<file path="src/rtl/fpu_pkg.sv">
// Shared FPU normalizer types and widths.
package fpu_pkg;

  localparam int unsigned MANT_W  = 24;
  localparam int unsigned EXP_W   = 8;
  localparam logic [EXP_W-1:0] EXP_MAX = 8'd255;

  typedef enum logic [1:0] {
    StIdle,
    StDetect,
    StShift,
    StDone
  } state_e;

endpackage

</file>
<file path="src/rtl/norm_sequencer_if.sv">
// Operand/result handshake bundle for the normalization sequencer.
interface norm_sequencer_if;
  import fpu_pkg::*;

  logic              inValid;
  logic              inReady;
  logic              inCout;
  logic [MANT_W-1:0] inMant;
  logic [EXP_W-1:0]  inExp;
  logic              outValid;
  logic              outReady;
  logic [MANT_W-1:0] outMant;
  logic [EXP_W-1:0]  outExp;
  logic              outZero;
  logic              outOvf;
  logic              outUnf;

  // Sequencer side.
  modport slave (
    input  inValid, inCout, inMant, inExp, outReady,
    output inReady, outValid, outMant, outExp, outZero, outOvf, outUnf
  );

  // Producer/consumer side.
  modport master (
    output inValid, inCout, inMant, inExp, outReady,
    input  inReady, outValid, outMant, outExp, outZero, outOvf, outUnf
  );

endinterface

</file>
<file path="src/rtl/lzc24.sv">
// Combinational 24-bit leading-zero counter; an all-zero input yields 24.
module lzc24 (
  input  logic [23:0] mant_i,
  output logic [4:0]  count_o
);

  // Priority scan from the MSB down; the first set bit fixes the count.
  always_comb begin
    logic found;
    found   = 1'b0;
    count_o = 5'd24;
    for (int i = 23; i >= 0; i--) begin
      if (!found && mant_i[i]) begin
        count_o = 5'(23 - i);
        found   = 1'b1;
      end
    end
  end

endmodule

</file>
<file path="src/rtl/norm_sequencer.sv">
// Multi-cycle mantissa normalizer: carry fix-up, zero detect, and a
// left-shift of at most STEP bits per cycle with exponent adjustment.
module norm_sequencer
  import fpu_pkg::*;
#(
  parameter int unsigned STEP = 8
) (
  input  logic             clk,
  input  logic             rst_n,
  norm_sequencer_if.slave  bus,
  output logic             busy
);

  localparam logic [4:0] StepAmt = 5'(STEP);

  state_e            state_q;
  logic [MANT_W-1:0] mant_q;
  logic [EXP_W-1:0]  exp_q;
  logic [4:0]        rem_q;
  logic              cout_q;
  logic              zero_q, ovf_q, unf_q;
  logic              valid_q, ready_q, busy_q;

  logic [4:0]        lz;
  logic [4:0]        amt_c;
  logic              unf_c;
  logic [EXP_W-1:0]  exp_norm;
  logic [EXP_W-1:0]  exp_m1;
  logic [EXP_W-1:0]  exp_inc;
  logic [4:0]        step_c;
  logic [MANT_W-1:0] mant_shl;

  lzc24 u_lzc (
    .mant_i  (mant_q),
    .count_o (lz)
  );

  // Shift amount and final exponent, clamped so the exponent never drops below 1;
  // anything the clamp leaves unshifted becomes a denormal.
  always_comb begin
    exp_m1   = exp_q - 8'd1;
    exp_inc  = exp_q + 8'd1;
    amt_c    = 5'd0;
    unf_c    = 1'b0;
    exp_norm = 8'd0;
    if (exp_q == 8'd0) begin
      unf_c = (lz != 5'd0);
    end else if ({3'b000, lz} > exp_m1) begin
      // exp_m1 < lz <= 23 here, so it fits the 5-bit count.
      amt_c = exp_m1[4:0];
      unf_c = 1'b1;
    end else begin
      amt_c    = lz;
      exp_norm = exp_q - {3'b000, lz};
    end
  end

  // Bounded shifter: only distances 0..STEP are built, not a full barrel.
  always_comb begin
    step_c   = (rem_q > StepAmt) ? StepAmt : rem_q;
    mant_shl = mant_q;
    for (int unsigned i = 1; i <= STEP; i++) begin
      if (step_c == 5'(i)) mant_shl = mant_q << i;
    end
  end

  // Sequencer FSM with all outputs registered.
  always_ff @(posedge clk or negedge rst_n) begin
    if (!rst_n) begin
      state_q <= StIdle;
      mant_q  <= '0;
      exp_q   <= '0;
      rem_q   <= '0;
      cout_q  <= 1'b0;
      zero_q  <= 1'b0;
      ovf_q   <= 1'b0;
      unf_q   <= 1'b0;
      valid_q <= 1'b0;
      ready_q <= 1'b1;
      busy_q  <= 1'b0;
    end else begin
      unique case (state_q)
        StIdle: begin
          if (bus.inValid) begin
            cout_q  <= bus.inCout;
            mant_q  <= bus.inMant;
            exp_q   <= bus.inExp;
            zero_q  <= 1'b0;
            ovf_q   <= 1'b0;
            unf_q   <= 1'b0;
            ready_q <= 1'b0;
            busy_q  <= 1'b1;
            state_q <= StDetect;
          end
        end
        StDetect: begin
          if (cout_q) begin
            ovf_q   <= (exp_inc == EXP_MAX);
            mant_q  <= (exp_inc == EXP_MAX) ? '0 : {1'b1, mant_q[MANT_W-1:1]};
            exp_q   <= exp_inc;
            valid_q <= 1'b1;
            state_q <= StDone;
          end else if (mant_q == '0) begin
            exp_q   <= '0;
            zero_q  <= 1'b1;
            valid_q <= 1'b1;
            state_q <= StDone;
          end else begin
            exp_q <= exp_norm;
            unf_q <= unf_c;
            rem_q <= amt_c;
            if (amt_c != 5'd0) begin
              state_q <= StShift;
            end else begin
              valid_q <= 1'b1;
              state_q <= StDone;
            end
          end
        end
        StShift: begin
          mant_q <= mant_shl;
          rem_q  <= rem_q - step_c;
          if (rem_q == step_c) begin
            valid_q <= 1'b1;
            state_q <= StDone;
          end
        end
        StDone: begin
          if (bus.outReady) begin
            valid_q <= 1'b0;
            ready_q <= 1'b1;
            busy_q  <= 1'b0;
            state_q <= StIdle;
          end
        end
        default: state_q <= StIdle;
      endcase
    end
  end

  assign bus.inReady  = ready_q;
  assign bus.outValid = valid_q;
  assign bus.outMant  = mant_q;
  assign bus.outExp   = exp_q;
  assign bus.outZero  = zero_q;
  assign bus.outOvf   = ovf_q;
  assign bus.outUnf   = unf_q;
  assign busy         = busy_q;

endmodule

</file>
<file path="src/flat_wrapper.sv">
// flat-port wrapper written by rule: the top's interface ports become plain ports
module norm_sequencer_flat import fpu_pkg::*;
#(
  parameter int unsigned STEP = 8
)
  (clk, rst_n, busy, bus_inValid, bus_inCout, bus_inMant, bus_inExp, bus_outReady, bus_inReady, bus_outValid, bus_outMant, bus_outExp, bus_outZero, bus_outOvf, bus_outUnf);
  norm_sequencer_if bus_i ();
  input  logic clk;
  input  logic rst_n;
  output logic busy;
  input wire logic [$bits(bus_i.inValid)-1:0] bus_inValid;
  input wire logic [$bits(bus_i.inCout)-1:0] bus_inCout;
  input wire logic [$bits(bus_i.inMant)-1:0] bus_inMant;
  input wire logic [$bits(bus_i.inExp)-1:0] bus_inExp;
  input wire logic [$bits(bus_i.outReady)-1:0] bus_outReady;
  output wire logic [$bits(bus_i.inReady)-1:0] bus_inReady;
  output wire logic [$bits(bus_i.outValid)-1:0] bus_outValid;
  output wire logic [$bits(bus_i.outMant)-1:0] bus_outMant;
  output wire logic [$bits(bus_i.outExp)-1:0] bus_outExp;
  output wire logic [$bits(bus_i.outZero)-1:0] bus_outZero;
  output wire logic [$bits(bus_i.outOvf)-1:0] bus_outOvf;
  output wire logic [$bits(bus_i.outUnf)-1:0] bus_outUnf;
  assign bus_i.inValid = bus_inValid;
  assign bus_i.inCout = bus_inCout;
  assign bus_i.inMant = bus_inMant;
  assign bus_i.inExp = bus_inExp;
  assign bus_i.outReady = bus_outReady;
  assign bus_inReady = bus_i.inReady;
  assign bus_outValid = bus_i.outValid;
  assign bus_outMant = bus_i.outMant;
  assign bus_outExp = bus_i.outExp;
  assign bus_outZero = bus_i.outZero;
  assign bus_outOvf = bus_i.outOvf;
  assign bus_outUnf = bus_i.outUnf;
  norm_sequencer #(.STEP(STEP)) u_core (.clk(clk), .rst_n(rst_n), .bus(bus_i), .busy(busy));
endmodule
</file>
<file path="config.mk">
export PLATFORM = asap7
export DESIGN_NAME = norm_sequencer_flat
export DESIGN_NICKNAME = d
export VERILOG_FILES = /design/src/rtl/fpu_pkg.sv /design/src/rtl/norm_sequencer_if.sv /design/src/rtl/lzc24.sv /design/src/rtl/norm_sequencer.sv /design/src/flat_wrapper.sv
export SDC_FILE = /design/constraint.sdc
export NUM_CORES = 1
export LEC_CHECK = 0
export BUFFER_PORTS_ARGS = -buffer_cell BUFx3_ASAP7_75t_R
export CAP_MARGIN = 10
export CORE_MARGIN = 1.5
export CORE_UTILIZATION = 25
export CORNER = TC
export DETAILED_ROUTE_END_ITERATION = 8
export PLACE_DENSITY = 0.55
export SYNTH_ARGS = -nofsm -noshare
export SYNTH_HDL_FRONTEND = slang
export SYNTH_SLANG_ARGS = --single-unit
</file>
<file path="constraint.sdc">
# times in ps, capacitances in fF
create_clock -name clk -period 790 [get_ports clk]
set_input_delay 39.5 -clock clk [delete_from_list [all_inputs] [get_ports clk]]
set_output_delay 39.5 -clock clk [all_outputs]
set_load 1 [all_outputs]
</file>
## Word level (Yosys, flattened, before mapping)

Index checks and enable logic that the tools add are counted.

- Bits in registers: 46
- Input port bits: 37

- Eq/ne operators: 22
- Muxes and demuxes: 99
- Order comparisons: 2
- Add/subtract/negate cells: 4
- Reduce and logical (&&, ||, !) cells: 66

Operators with widths:

| operator | number |
|---|---|
| $mux W24 | 11 |
| $mux W5 | 29 |
| $pmux W24 S3 | 1 |
| $mux W8 | 5 |
| $mux W1 | 39 |
| $logic_not A24 Y1 | 1 |
| $logic_and A1 B1 Y1 | 23 |
| $logic_not A1 Y1 | 23 |
| $eq A5 B3 Y1 const B | 4 |
| $pmux W8 S2 | 1 |
| $reduce_and A4 Y1 | 4 |
| $reduce_and A3 Y1 | 4 |
| $eq A5 B2 Y1 const B | 2 |
| $mux W2 | 5 |
| $pmux W1 S2 | 5 |
| $pmux W5 S2 | 1 |
| $reduce_bool A5 Y1 | 2 |
| $ne A9 B1 Y1 const B | 1 |
| $add A8 B1 Y8 const B | 1 |
| $eq A8 B8 Y1 const B | 1 |
| $gt A5 B8 Y1 | 1 |
| $logic_not A8 Y1 | 1 |
| $ne A2 B2 Y1 const B | 4 |
| $pmux W2 S4 | 1 |
| other kinds (16) | 23 |

## Logic depth before layout (Yosys ltp)

Gate-level depths: netlist of run 1.

- Depth after elaboration: 78
- Mapped depth: 18
- Gate-level depth less buffers: 16

## Modules after synthesis

A second synthesis of run 1 with hierarchy kept.

- Cells, all modules: 657
- Area, all modules: 77.784 um2

By module, submodules not included:

| module | area an instance (um2) | instances | cells an instance |
|---|---|---|---|
| norm_sequencer | 73.090 | 1 | 605 |
| lzc24 | 4.695 | 1 | 52 |

## Least setup slack after synthesis of run 1

OpenSTA, ideal clock, no wires.

- Path kind: register to register
- Start: reg u_core.mant_q[23], in the netlist u_core.bus.outMant[23]
- End: reg u_core.exp_q[3], in the netlist u_core.bus.outExp[3]
- Cell stages (with the launch flop): 18
- Arrival: 506.4 ps
- Slack: 263.4 ps
- Buffers on the path: 1
- Data required time: 769.7 ps
- Library setup time: 20.3 ps
- Period minus slack after synthesis: 526.6 ps
- Path through: DFFASRHQNx1 > AND4x1 > BUFx6f > AND4x1 > AO32x1 > AO21x1 > OA21x2 > OAI21x1 > INVx1 > FAx1 > FAx1 > XOR2x2 > XNOR2x2 > OR3x1 > INVx1 > AO221x2 > OA211x2 > AO21x1

- Longest elaborated chain between the ends: 76
- Elaborated cells on any way between the ends: 101
- Classes of those cells: 1 x add/sub; 1 x order compare; 52 x mux; 47 x reduce/logical

Ends and longest elaborated chain:

| what | RTL line | source |
|---|---|---|
| start: declaration | norm_sequencer.sv:17 | `logic [MANT_W-1:0] mant_q;` |
| start signal: assignment | norm_sequencer.sv:86 | `mant_q <= bus.inMant;` |
| start signal: assignment | norm_sequencer.sv:99 | `mant_q <= (exp_inc == EXP_MAX) ? '0 : {1'b1, mant_q[MANT_W-1:1]};` |
| start signal: assignment | norm_sequencer.sv:121 | `mant_q <= mant_shl;` |
| $mux W1 | lzc24.sv:13 | `if (!found && mant_i[i]) begin` |
| $logic_not A1 Y1 | lzc24.sv:13 |  |
| $logic_and A1 B1 Y1 | lzc24.sv:13 |  |
| $mux W1 | lzc24.sv:13 |  |
| $logic_not A1 Y1 | lzc24.sv:13 |  |
| $logic_and A1 B1 Y1 | lzc24.sv:13 |  |
| $mux W1 | lzc24.sv:13 |  |
| $logic_not A1 Y1 | lzc24.sv:13 |  |
| (+60 left out) | n/a |  |
| $logic_and A1 B1 Y1 | lzc24.sv:13 |  |
| $mux W5 | lzc24.sv:13 |  |
| $sub A8 B5 Y8 or $gt A5 B8 Y1 (tied branches) | norm_sequencer.sv:54, norm_sequencer.sv:48 |  |
| $mux W8 | norm_sequencer.sv:48 | `end else if ({3'b000, lz} > exp_m1) begin` |
| $mux W8 | norm_sequencer.sv:46 | `if (exp_q == 8'd0) begin` |
| $mux W8 * | norm_sequencer.sv:103 | `end else if (mant_q == '0) begin` |
| $mux W8 * | norm_sequencer.sv:97 | `if (cout_q) begin` |
| $pmux W8 S2 * | norm_sequencer.sv:82 | `unique case (state_q)` |
| end signal: assignment | norm_sequencer.sv:87 | `exp_q <= bus.inExp;` |
| end signal: assignment | norm_sequencer.sv:100 | `exp_q <= exp_inc;` |
| end signal: assignment | norm_sequencer.sv:109 | `exp_q <= exp_norm;` |
| end: declaration | norm_sequencer.sv:18 | `logic [EXP_W-1:0] exp_q;` |

Mark *: on every way between the ends. The rest lies on a longest branch, timed or not.
A chain may end at the register's enable or synchronous reset.

## Worst setup path after layout of run 1

- Start: reg u_core.mant_q[21], in the netlist u_core.bus.outMant[21]
- End: reg u_core.exp_q[3], in the netlist u_core.bus.outExp[3]

- Longest elaborated chain between the ends: 71
- Elaborated cells on any way between the ends: 94
- Classes of those cells: 1 x add/sub; 1 x order compare; 48 x mux; 44 x reduce/logical

Ends and longest elaborated chain:

| what | RTL line |
|---|---|
| $logic_and A1 B1 Y1 | lzc24.sv:13 |
| $mux W1 | lzc24.sv:13 |
| $logic_not A1 Y1 | lzc24.sv:13 |
| $logic_and A1 B1 Y1 | lzc24.sv:13 |
| $mux W1 | lzc24.sv:13 |
| $logic_not A1 Y1 | lzc24.sv:13 |
| $logic_and A1 B1 Y1 | lzc24.sv:13 |
| $mux W1 | lzc24.sv:13 |
| (+55 left out) | n/a |
| $logic_and A1 B1 Y1 | lzc24.sv:13 |
| $mux W5 | lzc24.sv:13 |
| $sub A8 B5 Y8 or $gt A5 B8 Y1 (tied branches) | norm_sequencer.sv:54, norm_sequencer.sv:48 |
| $mux W8 | norm_sequencer.sv:48 |
| $mux W8 | norm_sequencer.sv:46 |
| $mux W8 * | norm_sequencer.sv:103 |
| $mux W8 * | norm_sequencer.sv:97 |
| $pmux W8 S2 * | norm_sequencer.sv:82 |

Marks and branches as above.

==> results.sh, run 1 <==
export IMPL_worstReg2RegStart="u_core.bus.outMant[21]$_DFFE_PN0P_"
export IMPL_syn_area_um2=76.82
export IMPL_cts_made_buffers=5
export IMPL_vdd_drop_max_v=0.001764
export IMPL_drc_errors=0
export IMPL_cts_tree="done"
export IMPL_endpoint_kind="flip-flop"
export IMPL_io_pins=75
export IMPL_synth_warnings=1
export IMPL_synth_main_ff_cell="DFFASRHQNx1"
export IMPL_reg2reg_depth=14
export IMPL_syn_avg_cell_area_um2=0.1206
export IMPL_leakage_nw=62.32
export IMPL_ys_ff_latch=46
export IMPL_crit_chain="AND4x1 > AND4x1 > AND4x1 > OAI21x1 > INVx1 > FAx1 > FAx1 > XOR2x2 > XNOR2x2 > OR3x1 > INVx1 > AO221x2 > OA211x2 > AO21x1"
export IMPL_die_x_um=20.53
export IMPL_syn_inst=637
export IMPL_worst_slew_pin_slew_ps=218.0
export IMPL_reg2reg_setup_slack_ps=206
export IMPL_startpoint_type="flip-flop"
export IMPL_synthArstFlopShare_pct=100.0
export IMPL_setup_ws_ps=206.3
export IMPL_grt_use_total_pct=6.579
export IMPL_cts_sinks=46
export IMPL_cts_root_buf="BUFx4"
export IMPL_grt_pass1_vias=5916
export IMPL_gp_congestion=0.5851
export IMPL_stdcell_count=832
export IMPL_holdWs_ps=2.119
export IMPL_hold_depth=3
export IMPL_total_power_mw=0.8092
export IMPL_final_layout_size_suffix_gt1_share_pct=31.82
export IMPL_ys_seq_area_share_pct=22.70
export IMPL_clock_latency_ps=61
export IMPL_r2r_end="u_core.bus.outExp[3]$_DFFE_PN0P_"
export IMPL_setup_tns_ps=0
export IMPL_place_ws_ps=213.0
export IMPL_drv_slew=0
export IMPL_m4_length_um=228
export IMPL_hold_path_class="input pin to flip-flop"
export IMPL_dieArea_um2=421.4
export IMPL_worstSetupPathType="flip-flop to flip-flop"
export IMPL_slew_limit_headroom_pct=31.88
export IMPL_dp_hpwl_mm=1.750
export IMPL_grt_ovfl_total=0
export IMPL_start_util_pct=25.41
export IMPL_rows=64
export IMPL_status="finished, final reports clean"
export IMPL_grt_max_degree=54
export IMPL_path_clk_slew_ps=31
export IMPL_hold_start="bus_inExp[6]"
export IMPL_max_cap_violations=0
export IMPL_min_period_ps=583.7
export IMPL_post_route_period_util_pct=73.88
export IMPL_p_per_area_nw_per_um2=9601
export IMPL_cpMostUsedCell="AND4x1"
export IMPL_syn2layout_area_growth_pct=9.717
export IMPL_wl_m2_um=897
export IMPL_cts_buffer_depth=2
export IMPL_post_cts_resized=0
export IMPL_drt_iter0_drc=163
export IMPL_fp_dieH_um=20.53
export IMPL_vias=6951
export IMPL_drtAntennaViolNets=0
export IMPL_fin_skew_ps=4.610
export IMPL_routed_wl_mm=2.403
export IMPL_critPathMaxStageDelay_ps=87
export IMPL_diodes=0
export IMPL_drtPass1Iterations=4
export IMPL_hold_viol_final=0
export IMPL_yosysUniqueCellTypes=46
export IMPL_h_tree_depth=2
export IMPL_m3WireLength_mm=1.178
export IMPL_cp_arrival_ps=629
export IMPL_cp_required_ps=835
export IMPL_fp_coreArea_um2=302.3
export IMPL_avgRoutedWirePerCell_um=2.888
export IMPL_dp_cells=821
export IMPL_crit_fanout=10
export IMPL_port_buffer_count=74
export IMPL_slowest_stage="DFFASRHQNx1"
export IMPL_rsz0062_at_grt="no"
export IMPL_vias_per_cell=8.355
export IMPL_grt_first_pass_wirelength_mm=3.561
export IMPL_hold_path_end="u_core.bus.outExp[6]$_DFFE_PN0P_"
export IMPL_max_freq_mhz=1713
export IMPL_fin_nets=743
export IMPL_setup_viol=0
==> synth_stat cells (21+ instances only) <==
| cell type | n | area share (%) |
|---|---|---|
| AO21x1 | 96 | 11 |
| AND2x2 | 21 | 2.4 |
| AND3x1 | 23 | 2.6 |
| OA211x2 | 39 | 5.9 |
| OR3x1 | 21 | 2.4 |
| AO221x1 | 22 | 4.2 |
| AOI21x1 | 21 | 3.2 |
| BUFx2 | 46 | 4.4 |
| DFFASRHQNx1 | 46 | 23 |
| NAND2x1 | 46 | 5.2 |
| OA21x2 | 28 | 3.7 |
| INVx1 | 65 | 3.7 |
==> cells by family (layout without fill, tap and decap cells) <==
group / after synthesis / count (layout) / synth area share, %
buffers and inverters: 132 / 154 / 11.52
AOI/OAI and AO/OA: 286 / 286 / 43.37
other: 1 / 46 / 0.05694
xor gates and xnor gates: 12 / 12 / 2.524
and+or+nand+nor: 154 / 154 / 18.52
DFF: 46 / 46 / 22.70
adders and majority gates: 6 / 6 / 1.310
==> cell type report <==
cell class / count / area (µm²)
Multi-Input combinational cell: 458 / 50.49
Fill cell: 1412 / 218.0
Clock buffer: 5 / 0.5103
Clock inverter: 3 / 0.2479
Tie cell: 46 / 2.012
Timing Repair Buffer: 80 / 6.955
Tap cell: 128 / 3.732
Inverter: 66 / 2.901
Sequential cell: 46 / 17.44
==> power by group <==
| part | internal, mW | total [mW] | switching [mW] |
|---|---|---|---|
| clock | 0.0134 | 0.0400 | 0.0266 |
| combinational | 0.274 | 0.565 | 0.291 |
| sequential | 0.118 | 0.205 | 0.0861 |
==> repair_timing <==
action                                 4_1_cts  5_1_grt
endpoints found under the hold margin        3        0
hold buffers                                 3        0
setup endpoints to repair                    0        0
setup buffers                                0        0
==> cells in the final DEF, fill, tap and decap left out, types with 4 or more instances in the layout <==
cell type    count
AND2x2          21
AND3x1          23
AND4x1          13
AND4x2           4
AO21x1          96
AO221x1         22
AO32x1          10
AOI21x1         21
AOI221x1         7
AOI22x1         13
BUFx3           77
BUFx4            5
DFFASRHQNx1     46
INVx1           65
NAND2x1         46
NOR2x1          10
OA211x2         39
OA21x2          28
OA22x2           9
OAI21x1         14
OAI22x1         11
OR2x2            5
OR3x1           21
OR4x1            5
TIEHIx1         46
XNOR2x2          8
==> per-layer routing <==
layer  share of wire, %  vias up  global-route usage (%)
M1                    -     2417                       -
M2                   37     3908                   15.46
M3                   49      538                   13.20
M4                  9.5       88                   1.204
M5                  4.1        0                   2.021
M6                    0        0                       0
M7                    0        -                       0
==> per-stage QoR <==
step                cell area, µm²  util [%]
global placement             83.31     27.56
CTS                          84.29     27.88
finish                       84.29     27.88
global route                 84.29     27.88
detailed placement           83.31     27.56
floorplan                    78.79         -
==> worst max-delay path: cells and delay by family, from the launching register on <==
kind | cells | cell delay, ps
xor gates and xnor gates | 2 | 65
adders and majority gates | 2 | 67
AOI/OAI and AO/OA | 4 | 89
buffers and inverters | 2 | 28
DFF | 1 | 87
and+or+nand+nor | 4 | 227
==> worst max path at each step <==
stage | startpoint | endpoint | depth (start not counted)
floorplan | u_core.bus.outMant[23]$_DFFE_PN0P_ | u_core.bus.outExp[3]$_DFFE_PN0P_ | 17
global placement | u_core.bus.outMant[23]$_DFFE_PN0P_ | u_core.bus.outExp[3]$_DFFE_PN0P_ | 15
detailed placement | u_core.bus.outMant[13]$_DFFE_PN0P_ | u_core.bus.outExp[3]$_DFFE_PN0P_ | 14
CTS | u_core.bus.outMant[16]$_DFFE_PN0P_ | u_core.bus.outExp[3]$_DFFE_PN0P_ | 14
global route | u_core.bus.outMant[16]$_DFFE_PN0P_ | u_core.bus.outExp[3]$_DFFE_PN0P_ | 14
finish | u_core.bus.outMant[21]$_DFFE_PN0P_ | u_core.bus.outExp[3]$_DFFE_PN0P_ | 14
==> sequential cells by signal, indices dropped and copies added, names as in the netlist <==
name / count
u_core.rem_q: 5
u_core.bus.outMant: 24
u_core.bus.outOvf: 1
u_core.bus.outValid: 1
u_core.bus.inReady: 1
u_core.bus.outZero: 1
u_core.bus.outExp: 8
u_core.cout_q: 1
u_core.bus.outUnf: 1
u_core.state_q: 2
u_core.busy: 1
Power figures use the tool's default switching activity.
==> inputs of run 2 (changes only) <==
PLACE_DENSITY = 0.56   (was 0.55)
clock period = 480 ps   (was 790 ps; I/O delays follow)
==> run 2 against run 1 <==
The run now ends with negative setup slack unresolved. Cell count up 11%. Wire length up 2.6%. Count of clock-buffer cells in the layout grew 1. Via count increased by 3.8%. Sequential cell count stayed put. Combinational power up 100%. Hold slack hardly changed. Maximum frequency up 18%. Sequential power is 26% higher. Non-clock buffer count up 92. Critical endpoint unchanged.
==> results.sh, run 2 (synthesis gave the netlist of run 1 again) <==
export IMPL_hold_viol_final=0
export IMPL_largest_reg_flops=24
export IMPL_crit_fanout=4
export IMPL_cp_required_ps=523
export IMPL_m3WireLength_mm=1.220
export IMPL_cts_root_buf="BUFx4"
export IMPL_fp_coreArea_um2=302.3
export IMPL_cts_buffer_depth=2
export IMPL_grt_first_pass_wirelength_mm=3.670
export IMPL_layout_common_cells="BUFx3, AO21x1, INVx1"
export IMPL_rows=64
export IMPL_endpoint_kind="flip-flop"
export IMPL_worst_slew_pin_slew_ps=155.1
export IMPL_fp_dieH_um=20.53
export IMPL_clock_latency_ps=62
export IMPL_placed_area_um2=90.06
export IMPL_startpoint_type="flip-flop"
export IMPL_dp_hpwl_mm=1.847
export IMPL_cp_arrival_ps=536
export IMPL_fin_nets=836
export IMPL_vias_per_cell=7.806
export IMPL_io_pins=75
export IMPL_port_buffer_count=74
export IMPL_syn2layout_area_growth_pct=20.76
export IMPL_post_route_period_util_pct=102.7
export IMPL_final_util_pct=30.69
export IMPL_avgRoutedWirePerCell_um=2.668
export IMPL_die_x_um=20.53
export IMPL_wl_m2_um=913
export IMPL_p_per_area_nw_per_um2=15800
export IMPL_hold_path_class="input pin to flip-flop"
export IMPL_violations="negative setup slack"
export IMPL_grt_use_total_pct=6.790
export IMPL_vdd_drop_max_v=0.003700
export IMPL_status="finished with violations"
export IMPL_cts_sinks=46
export IMPL_grt_pass1_vias=6415
export IMPL_layout_cells_most_common="BUFx3"
export IMPL_worstSetupPathType="flip-flop to flip-flop"
export IMPL_rsz0062_at_grt="yes"
export IMPL_leakage_nw=74.61
export IMPL_routed_wl_mm=2.465
export IMPL_min_period_ps=492.8
export IMPL_drv_slew=0
export IMPL_path_clk_slew_ps=32
export IMPL_drc_errors=0
export IMPL_m4_length_um=234
export IMPL_dieArea_um2=421.4
export IMPL_final_layout_size_suffix_gt1_share_pct=40.58
export IMPL_fin_skew_ps=5.627
export IMPL_start_util_pct=25.41
export IMPL_setup_ws_ps=-12.76
export IMPL_vias=7213
export IMPL_drtAntennaViolNets=0
export IMPL_postLayoutCellArea_um2=92.77
export IMPL_h_tree_depth=2
export IMPL_drt_iter0_drc=256
export IMPL_grt_ovfl_total=0
export IMPL_drtPass1Iterations=4
export IMPL_cts_made_buffers=5
export IMPL_slew_limit_headroom_pct=51.53
export IMPL_max_freq_mhz=2029
export IMPL_grt_max_degree=54
export IMPL_gp_congestion=0.5809
export IMPL_diodes=0
export IMPL_max_cap_violations=0
export IMPL_setup_viol=1
export IMPL_cts_tree="done"
[run 2: routing by layer]
layer / vias up / track usage [%] / part of all wire, %
M6: 2 / 0.02921 / 0.041
M4: 88 / 1.312 / 9.5
M3: 506 / 14.03 / 49
M5: 2 / 1.871 / 3.7
M1: 2603 / - / -
M7: - / 0.1587 / 0.24
M2: 4012 / 15.48 / 37
[run 2: area by class of cell]
type / instances / area [µm²]
Clock buffer: 6 / 0.6853
Clock inverter: 1 / 0.07290
Fill cell: 1487 / 209.6
Inverter: 66 / 2.945
Multi-Input combinational cell: 459 / 50.69
Sequential cell: 46 / 17.44
Tap cell: 128 / 3.732
Tie cell: 46 / 2.012
Timing Repair Buffer: 172 / 15.19
[run 2: repair_timing]
item | in CTS | in global routing
hold buffers | 12 | 2
cloned | 0 | 1
setup buffers | 2 | 6
endpoints found under the setup margin | 2 | 6
pin swaps | 3 | 16
hold endpoints to repair | 54 | 10
resized for setup | 1 | 6
[run 2: final timing paths]
path / start / endpoint / slack [ps] / depth (start not counted)
min reg2reg: u_core.bus.outZero$_DFFE_PN0P_ / u_core.bus.outZero$_DFFE_PN0P_ / 59 / 1
min: bus_inMant[7] / u_core.bus.outMant[7]$_DFFE_PN0P_ / 2 / 4
max in group asynchronous: rst_n / u_core.busy$_DFFE_PN0P_ / 394 / 4
max reg2reg: u_core.bus.outMant[20]$_DFFE_PN0P_ / u_core.bus.outExp[3]$_DFFE_PN0P_ / -13 / 17
max: u_core.bus.outMant[20]$_DFFE_PN0P_ / u_core.bus.outExp[3]$_DFFE_PN0P_ / -13 / 17
min in group asynchronous: rst_n / u_core.bus.outOvf$_DFFE_PN0P_ / 15 / 3
[run 2: stage by stage]
stage / worst slack, ps / setup TNS, ps / power (mW) / std cells / hold WS (ps)
2_1_floorplan: -32.44 / -74.61 / 1.134 / 682 / -2.668
3_3_place_gp: -17.07 / -17.07 / 1.379 / 894 / 47.49
3_5_place_dp: -21.90 / -21.90 / 1.379 / 894 / 48.34
4_1_cts: -11.98 / -11.98 / 1.453 / 915 / 0.1372
5_1_grt: -25.88 / -31.32 / 1.526 / 924 / 0.8394
6_report: -12.76 / -12.76 / 1.466 / 924 / 2.102
[run 2: worst max-delay path, cell delays in order, from the launching register on]
cell	delay, ps
DFFASRHQNx1	64
BUFx3	23
INVx2	7
AO21x1	23
AO32x1	31
AO21x1	22
OA21x2	30
OAI21x1	21
INVx2	12
FAx1	37
FAx1	29
XOR2x2	42
XNOR2x2	34
OR3x1	26
INVx1	8
AO221x2	26
OA211x2	26
AO21x1	16
[run 2: power breakdown]
part	total (mW)	internal, mW	switching [mW]
Sequential	0.258	0.195	0.0634
Clock	0.0667	0.0269	0.0398
Combinational	1.14	0.557	0.584
==> inputs of run 3 (changes only) <==
CAP_MARGIN = not set   (was 10)
REMOVE_ABC_BUFFERS = 1   (was not set)
SLEW_MARGIN = 10   (was not set)
==> run 3 against run 2 <==
The flow finishes with violations (negative hold slack, negative setup slack). Clock power rose by 9.9%. Global-route usage barely moved. First-iteration DRC count fell by 16%. Non-clock buffer count rose by 2. Die area did not move. Sequential share of layout area barely moved. Count of clock-buffer cells in the layout did not move. Largest cell class unchanged. Largest power group unchanged. Highest routed layer is now M5.
==> results.sh, run 3 (synthesis gave the netlist of run 1 again) <==
export IMPL_cts_tree="done"
export IMPL_endpoint_kind="flip-flop"
export IMPL_post_route_period_util_pct=102.5
export IMPL_grt_use_total_pct=6.832
export IMPL_grt_first_pass_wirelength_mm=3.683
export IMPL_min_period_ps=492.0
export IMPL_critPathMaxStageDelay_ps=72
export IMPL_vias_per_cell=7.954
export IMPL_worst_slew_pin_slew_ps=135.6
export IMPL_cp_required_ps=524
export IMPL_gp_congestion=0.5983
export IMPL_cts_buffer_depth=2
export IMPL_wl_m2_um=913
export IMPL_avgRoutedWirePerCell_um=2.684
export IMPL_crit_fanout=4
export IMPL_slowest_stage="DFFASRHQNx1"
export IMPL_path_clk_slew_ps=30
export IMPL_clock_latency_ps=60
export IMPL_largest_reg_flops=24
export IMPL_drv_slew=0
export IMPL_dp_hpwl_mm=1.866
export IMPL_fin_skew_ps=3.690
export IMPL_critPathLaunch="u_core.bus.outMant[12]$_DFFE_PN0P_"
export IMPL_layout_cells_most_common="BUFx3"
export IMPL_fp_dieH_um=20.53
export IMPL_setup_tns_ps=-22.26
export IMPL_worstSetupPathType="flip-flop to flip-flop"
export IMPL_drc_errors=0
export IMPL_dieArea_um2=421.4
export IMPL_rows=64
export IMPL_stdcell_count=927
export IMPL_fin_nets=838
export IMPL_cpMostUsedCell="INVx1"
export IMPL_setup_viol=3
export IMPL_syn2layout_area_growth_pct=20.93
export IMPL_cp_arrival_ps=536
export IMPL_grt_max_degree=54
export IMPL_drt_iter0_drc=216
export IMPL_place_ws_ps=-25.85
export IMPL_routed_wl_mm=2.488
export IMPL_rsz0062_at_grt="yes"
export IMPL_h_tree_depth=2
export IMPL_die_x_um=20.53
export IMPL_slew_limit_headroom_pct=57.63
export IMPL_crit_chain="INVx1 > AO21x1 > OA211x2 > OA21x2 > OA21x2 > OAI21x1 > INVx1 > FAx1 > FAx1 > XOR2x2 > XNOR2x2 > OR3x1 > INVx1 > AO221x2 > OA211x2 > AO21x1"
export IMPL_final_layout_size_suffix_gt1_share_pct=40.30
export IMPL_violations="negative hold slack, negative setup slack"
export IMPL_drtAntennaViolNets=0
export IMPL_grt_pass1_vias=6332
export IMPL_port_buffer_count=74
export IMPL_vias=7373
export IMPL_status="finished with violations"
export IMPL_fp_coreArea_um2=302.3
export IMPL_hold_path_class="input pin to asynchronous set/reset pin"
export IMPL_max_freq_mhz=2033
export IMPL_vdd_drop_max_v=0.003353
export IMPL_leakage_nw=75.11
export IMPL_diodes=0
export IMPL_start_util_pct=25.41
export IMPL_fillers=1517
export IMPL_startpoint_type="flip-flop"
export IMPL_max_cap_violations=0
export IMPL_grt_ovfl_total=0
export IMPL_m4_length_um=264
export IMPL_cts_root_buf="BUFx4"
export IMPL_hold_viol_final=1
export IMPL_holdWs_ps=-0.8442
export IMPL_drtPass1Iterations=4
export IMPL_io_pins=75
export IMPL_dp_cells=894
export IMPL_cts_made_buffers=5
export IMPL_setup_ws_ps=-11.96
export IMPL_worstReg2RegStart="u_core.bus.outMant[12]$_DFFE_PN0P_"
export IMPL_cts_sinks=46
export IMPL_layout_common_cells="BUFx3, AO21x1, INVx1"
export IMPL_p_per_area_nw_per_um2=15870
export IMPL_m3WireLength_mm=1.226
export IMPL_total_power_mw=1.475
## run 3: cell count changes in the layout (fill, tap and decap cells not counted), moves of 2 or more
cell and change:
INVx2 -2, BUFx3 +3, AND4x2 -2, BUFx6f -2, INVx1 +2, AND4x1 +2
## run 3: worst max-delay path, delay by kind of cell, from the launching register on
kind	cells	cell delay, ps
xor gates and xnor gates	2	75
and+or+nand+nor	1	26
AOI/OAI and AO/OA	8	191
adders and majority gates	2	70
DFF	1	72
buffers and inverters	3	40
## run 3: worst paths after layout
check / to / slack (ps) / depth (start not counted)
setup / recovery: u_core.bus.outExp[3]$_DFFE_PN0P_ / -12 / 16
hold / removal: u_core.state_q[1]$_DFFE_PN0P_ / -0.8 / 3
setup reg to reg: u_core.bus.outExp[3]$_DFFE_PN0P_ / -12 / 16
hold reg to reg: u_core.bus.outZero$_DFFE_PN0P_ / 57 / 1
max in group asynchronous: u_core.bus.outExp[1]$_DFFE_PN0P_ / 400 / 4
min in group clk: u_core.bus.outMant[7]$_DFFE_PN0P_ / 4 / 4
## run 3: power breakdown
group          total, mW  leakage (nW)  switching (mW)  internal (mW)
Combinational       1.15          65.8           0.594          0.553
Sequential         0.254          8.20          0.0594          0.194
Clock             0.0733          1.13          0.0432         0.0301
Total               1.47          75.1           0.697          0.778
## run 3: stage by stage
| stage | util, % | instance area (µm²) |
|---|---|---|
| 6_report | 30.73 | 92.90 |
| 3_3_place_gp | 29.73 | 89.87 |
| 4_1_cts | 30.57 | 92.44 |
| 3_5_place_dp | 29.73 | 89.87 |
| 5_1_grt | 30.73 | 92.90 |
| 2_1_floorplan | - | 72.84 |
## run 3: per-layer routing
layer / global-route usage, % / share of wire, % / up-vias
M1: - / - / 2608
M2: 15.53 / 37 / 4052
M3: 14.05 / 49 / 622
M4: 1.765 / 11 / 91
M5: 1.702 / 3.3 / 0
M6: 0 / 0 / 0
M7: 0 / 0 / -
## run 3: repair_timing
item | 4_1_cts | 5_1_grt
gates resized for setup | 2 | 3
hold buffers | 14 | 1
cloned | 0 | 1
endpoints found under the setup margin | 3 | 9
endpoints found under the hold margin | 55 | 1
pin swaps | 17 | 17
setup buffers | 7 | 2
## run 3: area by class of cell
class	instances	area [µm²]	area share, %
timing repair buffer	174	15.24	16.40
clock buffer	6	0.7144	0.7690
sequential	46	17.44	18.77
tie	46	2.012	2.166
multi-input combinational	459	50.67	54.54
tap	128	3.732	4.018
clock inverter	2	0.1895	0.2040
inverter	66	2.916	3.139
